$ cat src/rtl/icache_responder.sv
// Direct-mapped instruction cache for the fetch port. Serves hits combinationally and refills
// a whole line from backing memory through a ready-handshake read port on a miss.
module icache_responder #(
    parameter int unsigned SETS        = 16,
    parameter int unsigned BLOCK_WORDS = 2,
    parameter int unsigned CNT_W       = 16
) (
    input  logic             CLK,
    input  logic             RST,
    input  logic             imemREN,
    input  logic [31:0]      imemaddr,
    output logic [31:0]      imemload,
    output logic             ihit,
    input  logic             flush,
    output logic             mem_ren,
    output logic [31:0]      mem_addr,
    input  logic [31:0]      mem_load,
    input  logic             mem_ready,
    output logic [CNT_W-1:0] miss_count
);

    localparam int unsigned WOFF  = $clog2(BLOCK_WORDS);
    localparam int unsigned OFF_W = (WOFF == 0) ? 1 : WOFF;
    localparam int unsigned IDX_W = $clog2(SETS);
    localparam int unsigned TAG_W = 30 - WOFF - IDX_W;

    typedef enum logic [0:0] {StIdle, StFill} state_e;

    state_e             state_q;
    logic [SETS-1:0]    valid_q;
    logic [OFF_W-1:0]   cnt_q;
    logic [31:0]        base_q;
    logic [CNT_W-1:0]   miss_count_q;
    logic [TAG_W-1:0]   tag_q  [SETS];
    logic [31:0]        data_q [SETS][BLOCK_WORDS];

    logic [OFF_W-1:0]   req_off;
    logic [IDX_W-1:0]   req_idx;
    logic [TAG_W-1:0]   req_tag;
    logic [IDX_W-1:0]   fill_idx;
    logic [TAG_W-1:0]   fill_tag;
    logic               req_hit;
    logic               fill_last;

    // With single-word lines there is no offset field; the 1-bit offset is tied to zero.
    assign req_off   = (WOFF == 0) ? '0 : imemaddr[2 +: OFF_W];
    assign req_idx   = imemaddr[2 + WOFF +: IDX_W];
    assign req_tag   = imemaddr[31 -: TAG_W];
    assign fill_idx  = base_q[2 + WOFF +: IDX_W];
    assign fill_tag  = base_q[31 -: TAG_W];
    assign fill_last = (cnt_q == OFF_W'(BLOCK_WORDS - 1));

    assign req_hit  = valid_q[req_idx] && (tag_q[req_idx] == req_tag);
    assign ihit     = (state_q == StIdle) && imemREN && req_hit && !flush;
    assign imemload = ihit ? data_q[req_idx][req_off] : 32'h0;

    assign mem_ren    = (state_q == StFill);
    assign mem_addr   = mem_ren ? (base_q + {{(30 - OFF_W){1'b0}}, cnt_q, 2'b00}) : 32'h0;
    assign miss_count = miss_count_q;

    always_ff @(posedge CLK) begin
        if (RST) begin
            state_q      <= StIdle;
            valid_q      <= '0;
            cnt_q        <= '0;
            base_q       <= '0;
            miss_count_q <= '0;
        end else begin
            case (state_q)
                StIdle: begin
                    if (flush) begin
                        valid_q <= '0;
                    end else if (imemREN && !req_hit) begin
                        base_q  <= {imemaddr[31:2 + WOFF], {(2 + WOFF){1'b0}}};
                        cnt_q   <= '0;
                        state_q <= StFill;
                        if (miss_count_q != '1) begin
                            miss_count_q <= miss_count_q + CNT_W'(1);
                        end
                    end
                end
                StFill: begin
                    // Abandoning an in-flight read is safe: memory reads have no side effects.
                    if (flush) begin
                        valid_q <= '0;
                        cnt_q   <= '0;
                        state_q <= StIdle;
                    end else if (mem_ready) begin
                        if (fill_last) begin
                            valid_q[fill_idx] <= 1'b1;
                            cnt_q             <= '0;
                            state_q           <= StIdle;
                        end else begin
                            cnt_q <= cnt_q + OFF_W'(1);
                        end
                    end
                end
                default: state_q <= StIdle;
            endcase
        end
    end

    // Arrays are not reset; a stale tag is harmless because its valid bit gates the hit.
    always_ff @(posedge CLK) begin
        if (state_q == StFill && mem_ready) begin
            data_q[fill_idx][cnt_q] <= mem_load;
            if (fill_last) begin
                tag_q[fill_idx] <= fill_tag;
            end
        end
    end

endmodule

$ cat config.mk
export PLATFORM = ihp-sg13g2
export DESIGN_NAME = icache_responder
export DESIGN_NICKNAME = d
export VERILOG_FILES = /design/src/rtl/icache_responder.sv
export SDC_FILE = /design/constraint.sdc
export NUM_CORES = 1
export LEC_CHECK = 0
export BUFFER_PORTS_ARGS = -buffer_cell sg13g2_buf_2
export CORE_MARGIN = 18
export CORE_UTILIZATION = 45
export DETAILED_ROUTE_END_ITERATION = 12
export MAX_ROUTING_LAYER = Metal4
export PLACE_DENSITY_LB_ADDON = 0.3
export SYNTH_ARGS = -nofsm -noshare
export SYNTH_HDL_FRONTEND = slang
export SYNTH_SLANG_ARGS = --single-unit
$ cat constraint.sdc
create_clock -name CLK -period 7.1 [get_ports CLK]
set_clock_uncertainty 0.2 [all_clocks]
set_input_delay 1.42 -clock CLK [delete_from_list [all_inputs] [get_ports CLK]]
set_output_delay 1.42 -clock CLK [all_outputs]
set_load 0.01 [all_outputs]
==> metrics.md, run 1 <==
| Metric | Value |
|---|---|
| Core Footprint | `around 280000 um^2` |
| Warnings from Yosys | `1` |
| Antenna violations before repair | `2` |
| CP most frequent cell | `buf_1` |
| Setup Buffers After CTS | `0` |
| Maxcap violations | `0` |
| Yosys cell types | `35` |
| Critical Path Start | `imemaddr[5]` |
| Max-fanout violation count | `1` |
| Violated checks | `max-fanout violations` |
| RR Endpoint | `data_q[9][53]` |
| Hold Crit Class | `reg -> reg` |
| Tightest hold margin | `between 0.08 and 0.09 ns` |
| FF/Latch Area | `between 70000 and 80000 um^2` |
| WL Metal4 | `approximately 2.4 mm` |
| Status | `finished, violations left` |
| Cells after synthesis | `~4500` |
| Power Dens Cells | `134 nW/um^2` |
| Die area | `around 320000 um^2` |
| Total power | `20000 uW` |
| Post_cts resized | `0` |
| Max incr delay on CP | `0.38 ns` |
| Peak supply drop | `slightly below 0.006 V` |
| First-pass iteration count of the detailed router | `5` |
| Placed cell areas | `around 140000 um^2` |
| Leak pwr | `~9 uW` |
| R2r worst-path depth | `6` |
| CTS Buffer Depth | `4` |
| Fraction of layout cells with a size suffix above 1 | `~6.4%` |
| Iteration-0 DRC Markers | `between 1000 and 1500` |
| Final Cell Area | `~150000 um^2` |
| Metal2 Wirelength | `128 mm` |
| Initial core utilization | `between 40% and 50%` |
| Slowest CP cell | `nand4_1` |
| Worst-Skew Late Latency | `about 0.45 ns` |
| First-pass GRT wire length | `~360 mm` |
| Gr usage total | `between 10% and 20%` |
| Slew HR | `between 20 and 30%` |
| Tapcells | `0` |
| I/O Pins | `~150` |
| RSZ-0062 raised after global routing | `false` |
| Routed wire length | `243 mm` |
| Root Buffer | `buf_16` |
| Final setup vio count | `0` |
| Hold Path Origin | `valid_q[12]` |
| CTS tree | `built` |
| Total CTS buffers | `235` |
| Die Width | `565 um` |
| Filler cell count | `between 10000 and 15000` |
| Fin. Hold Viols | `0` |
| Max Slew Vio Count | `0` |
| GRT overflow | `0` |
| Port-buffer cells | `146` |
| Req. time, crit path | `5.48 ns` |
| R2R Setup Slk | `3.51 ns` |
| Clock transition at the registers of the reported paths | `roughly 0.020 ns` |
| Setup TNS | `0 ns` |
| Slew @ Worst Pin | `1.81 ns` |
| Synth-to-layout area growth | `18.0%` |
| Largest net degree at the start of global routing | `17` |
| Min cycle time layout | `6.30 ns` |
| CTS Sinks | `1487` |
| Vias post-DR | `about 40000` |
| Reg2reg start | `mem_ren` |
| Min-Delay Path Depth | `2` |
| Dpl ws | `~0.73 ns` |
| Register bit total from synthesis | `roughly 1500` |
| Worst EP arrival | `4.68 ns` |
| # DRC | `0` |
| Period utilisation layout | `just under 90%` |
| Fmax | `~160 MHz` |
| Routed wire per std cell | `37.8 um` |
| Die height | `between 500 and 600 um` |
| Cells along the critical path | `buf_2 > buf_2 > buf_2 > buf_1 > buf_1 > nand2_1 > nand3_1 > nand3b_1 > a22oi_1 > xnor2_1 > nand4_1 > nor4_1 > nand4_1 > buf_1 > buf_1 > buf_1 > nor2_1 > buf_2` |
| CP max FO | `8` |
| Hold endpoint | `valid_q[12]` |
| Final setup margin | `about 0.80 ns` |
| Via/cell ratio | `between 6 and 7` |
| Vias in the first global route | `43879` |
| Critical Path Source Type | `primary input` |
| Site Rows | `between 100 and 150` |
| CTS HTree Levels | `5` |
| Syn avg cell area | `between 20 and 30 um^2` |
| WS Path Type | `in -> out` |
| Synth Cell Area | `approximately 130000 um^2` |
| Routed Antenna Nets | `0` |
| Dpl hpwl | `about 180 mm` |
| Worst setup EP type | `output port` |
| Final nets | `6503` |
| Footprint of the multi-input gates | `slightly below 50000 um^2` |
| Post-synthesis sequential area ratio | `57.9%` |
| Final GP Congestion | `between 0.5 and 0.6` |
| Hold Buf Count CTS | `0` |
| Metal3 wire length | `around 110 mm` |
==> critical path: cells and delay by family <==
kind	cells	cell delay, ns
compound gates	1	0.28
simple gates	7	1.10
xor+xnor	1	0.18
buf+inv	9	1.70
==> routing by layer <==
layer	share of wire, %	track usage [%]	up-vias
Metal2	53	22.7	18466
Metal3	46	16.5	321
Metal1	-	-	20507
Metal4	0.97	0.102	0
Metal5	0	-	-
==> cells by family after synthesis <==
kind of cell    synth area share [%]
mux                             34.2
simple gates                    2.66
flops                           57.9
compound gates                 0.970
xor+xnor                       0.369
other cells                   0.0115
buf+inv                         3.97
==> state kept, by name, summed over array words and instances (netlist names) <==
register	flops
cnt_q	1
tag_q	400
base_q	29
mem_ren	1
data_q	1024
valid_q	16
miss_count	16
==> final cells by class <==
| type | count | share of cell area (%) |
|---|---|---|
| Inverter | 8 | 0.0305 |
| Antenna cell | 1 | 0.00366 |
| Clock inverter | 1 | 0.00366 |
| Multi-Input combinational cell | 2447 | 32.4 |
| Timing Repair Buffer | 766 | 3.94 |
| Sequential cell | 1487 | 49.0 |
| Clock buffer | 241 | 7.36 |
| Tie cell | 1489 | 7.27 |
==> cells in the mapped netlist <==
cell type	number	area (um^2)
a21o_1	1	12.7
a21oi_1	86	780
a22oi_1	6	65.1
and2_1	37	336
and3_1	3	38.1
and4_1	3	43.5
buf_1	427	3100
buf_16	7	318
buf_2	64	581
buf_4	22	319
buf_8	27	637
dfrbpq_1	1487	72800
inv_1	7	38.1
inv_2	1	7.26
mux2_1	1494	27100
mux4_1	418	15900
nand2_1	34	247
nand2b_1	24	218
nand3_1	50	454
nand3b_1	8	102
nand4_1	18	196
nor2_1	84	610
nor2_2	1	10.9
nor2b_1	57	517
nor3_1	29	263
nor3_2	6	98.0
nor4_1	6	65.3
nor4_2	4	87.1
o21ai_1	40	363
or2_1	5	45.4
or4_1	1	14.5
tiehi	1	7.26
tielo	1	7.26
xnor2_1	30	435
xor2_1	2	29.0
==> how the worst max path moves through the flow <==
stage	slack, ns	to
floorplan	2.51	imemload[10]
global route	0.48	imemload[27]
CTS	0.70	imemload[20]
finish	0.80	imemload[12]
global placement	0.72	imemload[20]
detailed placement	0.73	imemload[20]
==> layout by cell type (no fill, tap or decap), drive strengths merged <==
cell	synthesis	routed
and4	3	3
and3	3	3
nand2b	24	24
tiehi	1	1487
a21o	1	1
nand4	18	18
nor2	85	85
antennanp	0	1
mux2	1494	1494
nand3	50	50
mux4	418	418
buf	547	1007
or4	1	1
nand2	34	34
xnor2	30	30
or2	5	5
o21ai	40	40
inv	8	9
nand3b	8	8
xor2	2	2
nor4	10	10
and2	37	37
nor3	35	35
tielo	1	2
a21oi	86	86
nor2b	57	57
dfrbpq	1487	1487
a22oi	6	6
==> per-stage QoR <==
| step | util (%) | std cells |
|---|---|---|
| detailed placement | 49.6 | 6197 |
| global placement | 49.6 | 6197 |
| CTS | 53.5 | 6439 |
| global route | 53.5 | 6440 |
| floorplan | - | 5978 |
| finish | 53.5 | 6440 |
==> report_power, final <==
| group | switching (uW) | total, uW | internal [uW] |
|---|---|---|---|
| registers | 68.9 | 11700 | 11600 |
| clock network | 2540 | 7490 | 4940 |
| logic | 377 | 803 | 425 |
Note: power is estimated with default switching activity, not from simulation.
==> inputs of run 2 (changes only) <==
CORE_UTILIZATION = 35   (was 45)
==> run 2 against run 1 <==
  * The flow still finishes with violations (max-fanout violations)
  * Final area barely moved
  * Worst hold slack got worse by 0.00065 ns
  * Sequential share of layout area barely moved
  * Combinational power rose by 1%
  * Utilization fell by 12 points
  * Largest power group unchanged
==> metrics.md, run 2 (synthesized netlist as in run 1, its figures left out) <==
| Metric | Value |
|---|---|
| Routed wire length | `259 mm` |
| Slew HR | `about 39%` |
| Most flops, register | `data_q` |
| Violated checks | `max-fanout violations` |
| Setup TNS | `0 ns` |
| Max Slew Vio Count | `0` |
| Total CTS buffers | `about 240` |
| Dpl ws | `approximately 0.85 ns` |
| Tapcells | `0` |
| RSZ-0062 raised after global routing | `false` |
| R2R Setup Slk | `3.58 ns` |
| N_diodes | `0` |
| Critical Path Start | `imemaddr[5]` |
| GRT overflow | `0` |
| Clock share of power | `between 30% and 40%` |
| Worst setup EP type | `output port` |
| Status | `finished, violations left` |
| First-pass iteration count of the detailed router | `4` |
| Cell count after placement | `between 6000 and 7000` |
| WL Metal4 | `2.09 mm` |
| Final nets | `roughly 6500` |
| Filler cell count | `about 20000` |
| Metal2 Wirelength | `roughly 140 mm` |
| Fmax | `about 160 MHz` |
| Largest net degree at the start of global routing | `17` |
| NetSw | `3040 uW` |
| Hold Crit Class | `reg -> reg` |
| Iteration-0 DRC Markers | `about 1700` |
| Post_cts resized | `0` |
| Die area | `404000 um^2` |
| Clock transition at the registers of the reported paths | `roughly 0.030 ns` |
| Antenna violations before repair | `4` |
| Root Buffer | `buf_16` |
| Sequential Power Share | `58.3%` |
| R2r worst-path depth | `7` |
| Worst EP arrival | `approximately 4.6 ns` |
| Reg2reg start | `mem_ren` |
| CTS tree | `built` |
| Core Footprint | `~360000 um^2` |
| Worst-Skew Late Latency | `around 0.45 ns` |
| Max-fanout violation count | `1` |
| CP max FO | `8` |
| WS Path Type | `in -> out` |
| Final setup vio count | `0` |
| Initial core utilization | `35.2%` |
| Tightest hold margin | `about 0.083 ns` |
| Slew @ Worst Pin | `between 1.5 and 2 ns` |
| CTS HTree Levels | `5` |
| Fin. Hold Viols | `0` |
| Biggest regs | `data_q x1024, tag_q x400, base_q x29` |
| Die height | `between 600 and 700 um` |
| Setup Buffers After CTS | `0` |
| Gr usage total | `11.1%` |
| CTS Buffer Depth | `4` |
| Commonest non-fill, non-tap cells in the layout | `mux2_1 (1494), dfrbpq_1 (1487), tiehi (1487), buf_1 (594), mux4_1 (418)` |
| Hold Buf Count CTS | `0` |
| Die Width | `roughly 640 um` |
| Leak pwr | `14.0 uW` |
| Synth-to-layout area growth | `18.1%` |
| Dpl hpwl | `188 mm` |
| Max FFs per register | `roughly 1000` |
| I/O Pins | `between 150 and 200` |
| First-pass GRT wire length | `372 mm` |
| Routed Antenna Nets | `0` |
| Min cycle time layout | `roughly 6.2 ns` |
| Via/cell ratio | `6.12` |
| Comb power frac | `4.1%` |
| Routed wire per std cell | `between 40 and 50 um` |
| Most common cell after layout, fill and taps aside | `mux2_1` |
| RR Endpoint | `data_q[13][21]` |
| Peak supply drop | `between 0.002 and 0.003 V` |
| Fraction of layout cells with a size suffix above 1 | `6.76%` |
| Vias post-DR | `between 30000 and 40000` |
| Power Dens Cells | `about 130 nW/um^2` |
| Worst setup path end | `imemload[6]` |
| Maxcap violations | `0` |
| Req. time, crit path | `approximately 5.5 ns` |
| Metal3 wire length | `121 mm` |
| Final setup margin | `0.874 ns` |
| Non-Filler Instances | `about 6500` |
| Critical Path Source Type | `primary input` |
| # DRC | `0` |
| Vias in the first global route | `44041` |
| Sw frac | `approximately 15%` |
| CTS Sinks | `approximately 1500` |
| Period utilisation layout | `87.7%` |
| Int Power | `17000 uW` |
| Final GP Congestion | `between 0.5 and 0.6` |
| Site Rows | `roughly 160` |
| Port-buffer cells | `146` |
==> run 2: through the flow <==
step	power (uW)	util (%)	instance area [um^2]
6_report	20000	41.5	149000
5_1_grt	20400	41.5	149000
3_3_place_gp	12600	38.5	138000
4_1_cts	20000	41.5	149000
3_5_place_dp	12600	38.5	138000
2_1_floorplan	12400	-	137000
==> run 2: routing by layer <==
layer	up-vias	part of all wire, %	GRT usage [%]
Metal1	20520	-	-
Metal2	18635	52	18.7
Metal3	288	47	13.9
Metal4	0	0.81	0.0374
Metal5	-	0	-
==> run 2: worst min path at each step <==
| stage | cells past startpoint | to | slack [ns] | startpoint |
|---|---|---|---|---|
| floorplan | 2 | valid_q[11] | 0.06 | valid_q[11] |
| global placement | 2 | valid_q[10] | 0.08 | valid_q[10] |
| detailed placement | 2 | valid_q[13] | 0.08 | valid_q[13] |
| CTS | 2 | valid_q[13] | 0.09 | valid_q[13] |
| global route | 2 | valid_q[1] | 0.1 | valid_q[1] |
| finish | 2 | valid_q[1] | 0.08 | valid_q[1] |
==> run 2: final cells by class <==
class	instances	area, um^2	share of cell area (%)
tie	1489	10800	7.27
clock buffer	241	10900	7.35
clock inverter	1	5.44	0.00366
timing repair buffer	777	5980	4.02
sequential	1487	72800	49.0
inverter	8	45.4	0.0305
multi-input combinational	2447	48100	32.3
==> run 2: power by group through the flow <==
stage                     Combinational (uW)  Clock, uW  Sequential [uW]
after CTS                                804       7570            11700
after floorplan                          660          0            11700
after global routing                     877       7870            11700
after global placement                   796          0            11800
after detailed placement                 800          0            11800
final                                    811       7530            11700
==> run 2: worst max-delay path, stage by stage <==
cell     delay, ns
buf_2         0.17
buf_2         0.20
buf_1         0.23
buf_2         0.23
buf_1         0.30
buf_1         0.35
buf_1         0.37
buf_1         0.41
mux4_1        0.34
mux4_1        0.22
nor2b_1       0.10
a21oi_1       0.08
nor2_1        0.07
buf_2         0.11
==> inputs of run 3 (changes only) <==
ABC_AREA = 1   (was not set)
==> run 3 against run 2 <==
  * The run still ends with max-fanout violations unresolved
  * Final area grew 5.8%
  * Sequential share of layout area fell by 2.7 points
  * Global-route usage increased by 1.3 points
  * Die area up 5.1%
  * Synthesized area is 5.5% higher
  * Clock-buffer cell count did not move
  * Worst hold slack about the same
  * Non-clock buffer count grew 481
  * Critical endpoint is now imemload[29]
  * Largest cell class unchanged
  * Largest power group unchanged
==> metrics.md, run 3 <==
| Metric | Value |
|---|---|
| Status | `finished, violations left` |
| Violated checks | `max-fanout violations` |
| Warnings from Yosys | `1` |
| Setup Buffers After CTS | `0` |
| Via/cell ratio | `roughly 5.8` |
| Power Dens Cells | `approximately 130 nW/um^2` |
| Biggest regs | `data_q x1024, tag_q x400, base_q x29` |
| R2R Setup Slk | `slightly above 4 ns` |
| Min cycle time layout | `around 6.5 ns` |
| Simple-gate share of the synthesized area | `between 20 and 30%` |
| Fin. Hold Viols | `0` |
| First-pass iteration count of the detailed router | `5` |
| # DRC | `0` |
| Synth-to-layout area growth | `18.4%` |
| Routed Antenna Nets | `0` |
| Critical Path Source Type | `primary input` |
| Max-fanout violation count | `1` |
| Hold Buf Count CTS | `0` |
| Filler cell count | `~23000` |
| Antenna violations before repair | `1` |
| Die area | `425000 um^2` |
| CTS Buffer Depth | `4` |
| Final nets | `about 11000` |
| Post_cts resized | `0` |
| Worst setup path end | `imemload[29]` |
| Synth top area share | `approximately 55%` |
| GRT overflow | `0` |
| Register bit total from synthesis | `1487` |
| RR Endpoint | `base_q[21]` |
| Most common cell after layout, fill and taps aside | `nand2_1` |
| Fin util | `between 40% and 50%` |
| Dominant synthesized flop cell | `dfrbpq_1` |
| Final GP Congestion | `approximately 0.6` |
| CTS Sinks | `1487` |
| Vias post-DR | `62420` |
| Port-buffer cells | `~150` |
| Syn avg cell area | `about 15 um^2` |
| Critical Path Start | `imemaddr[5]` |
| Top cells by area, synth | `dfrbpq_1 (55%), o21ai_1 (10%), nand2_1 (9.5%)` |
| Initial core utilization | `35.2%` |
| R2r worst-path depth | `19` |
| Largest family of logic cells by synthesized area | `simple AND/OR/NAND/NOR gates` |
| Non-Filler Instances | `10810` |
| Worst setup EP type | `output port` |
| Max Slew Vio Count | `0` |
| Total CTS buffers | `between 200 and 250` |
| Die Width | `about 650 um` |
| Setup TNS | `0 ns` |
| Routed wire length | `between 300 and 400 mm` |
| Max FFs per register | `1024` |
| Tapcells | `0` |
| Fraction of layout cells with a size suffix above 1 | `about 4%` |
| First-pass GRT wire length | `around 460 mm` |
| Most common cell in the netlist | `nand2_1` |
| Worst EP arrival | `4.88 ns` |
| Footprint of the multi-input gates | `a little over 50000 um^2` |
| Maxcap violations | `0` |
| FF/Latch Area | `about 73000 um^2` |
| Leak pwr | `approximately 14 uW` |
| Cells after synthesis | `between 8000 and 9000` |
| Mux cell area share after synthesis | `0%` |
| Commonest non-fill, non-tap cells in the layout | `nand2_1 (1742), o21ai_1 (1495), dfrbpq_1 (1487), tiehi (1487), buf_1 (1100)` |
| Slew @ Worst Pin | `~0.6 ns` |
| Dpl hpwl | `233 mm` |
| CTS HTree Levels | `5` |
| Site Rows | `162` |
| CP max FO | `8` |
| Core Footprint | `377000 um^2` |
| Synth Cell Area | `~130000 um^2` |
| Slew HR | `approximately 76%` |
| Cell count after placement | `around 11000` |
| Reg2reg start | `tag_q[13][10]` |
| Iteration-0 DRC Markers | `3120` |
| Post-synth top area cell | `dfrbpq_1` |
| Vias in the first global route | `63262` |
| Final setup vio count | `0` |
| Root Buffer | `buf_16` |
| Total power | `a little over 20000 uW` |
| Worst-Skew Late Latency | `0.45 ns` |
| Commonest cells post-synth | `nand2_1 (1742), o21ai_1 (1495), dfrbpq_1 (1487)` |
| Post-synthesis sequential area ratio | `roughly 55%` |
| Period utilisation layout | `between 90% and 100%` |
| Gr usage total | `roughly an eighth` |
| I/O Pins | `roughly 150` |
| Largest net degree at the start of global routing | `17` |
| Hold Crit Class | `reg -> reg` |
| Most flops, register | `data_q` |
| WS Path Type | `in -> out` |
| Yosys cell types | `33` |
| Post-synthesis xor/xnor area fraction | `0.153%` |
| Tightest hold margin | `0.0823 ns` |
| Routed wire per std cell | `28.3 um` |
| CTS tree | `built` |
| RSZ-0062 raised after global routing | `false` |
| Clock transition at the registers of the reported paths | `approximately 0.02 ns` |
| Post-synthesis compound-gate area fraction | `between 10% and 20%` |
| Die height | `around 650 um` |
| Fmax | `roughly 150 MHz` |
| Req. time, crit path | `~5.5 ns` |
| Peak supply drop | `0.00671 V` |
run 3: kinds of logic after synthesis:
group           after synthesis
simple gates               4106
compound gates             1880
flops                      1487
buf+inv                    1144
xor+xnor                     14
other cells                   2
run 3: per-layer routing:
| metal | wire (um) | vias up | GRT usage, % |
|---|---|---|---|
| Metal5 | 0 | - | - |
| Metal4 | 9880 | 0 | 0.301 |
| Metal3 | 138000 | 1151 | 15.0 |
| Metal2 | 157000 | 28901 | 21.3 |
| Metal1 | - | 32368 | - |
run 3: layout make-up:
type | instances | area share (%)
Clock inverter | 1 | 0.00346
Multi-Input combinational cell | 6000 | 32.7
Antenna cell | 1 | 0.00346
Sequential cell | 1487 | 46.3
Timing Repair Buffer | 1258 | 6.01
Clock buffer | 241 | 6.95
Inverter | 333 | 1.18
Tie cell | 1489 | 6.87
run 3: metrics by stage:
step           worst slack, ns  instance area, um^2
2_1_floorplan             2.70               144000
3_3_place_gp             0.577               146000
3_5_place_dp             0.600               146000
4_1_cts                  0.596               157000
5_1_grt                  0.305               157000
6_report                 0.604               157000
run 3: worst min-delay path by stage:
stage	cells after the start	to	slack, ns	start
2_1_floorplan	2	valid_q[11]	0.06	valid_q[11]
3_3_place_gp	2	valid_q[2]	0.07	valid_q[2]
3_5_place_dp	2	valid_q[2]	0.08	valid_q[2]
4_1_cts	2	valid_q[2]	0.08	valid_q[2]
5_1_grt	2	data_q[5][30]	0.09	data_q[5][30]
6_report	2	data_q[12][35]	0.08	data_q[12][35]
run 3: power breakdown:
| part | total (uW) | internal, uW | switching (uW) |
|---|---|---|---|
| sequential | 12000 | 11800 | 117 |
| combinational | 1150 | 408 | 744 |
| clock | 7570 | 4940 | 2620 |
| total | 20700 | 17200 | 3480 |
run 3: worst max-delay path, stage by stage:
cell and delay, ns:
buf_2 0.15, buf_2 0.18, buf_1 0.24, buf_1 0.21
buf_1 0.20, buf_1 0.16, buf_1 0.19, o21ai_1 0.09
nand3_1 0.05, nand2_1 0.07, nand2_1 0.14, nand4_1 0.16
nor3_1 0.11, nand3_1 0.09, nor2_1 0.24, nand2_1 0.42
buf_4 0.21, buf_2 0.14, a21oi_1 0.24, buf_2 0.16
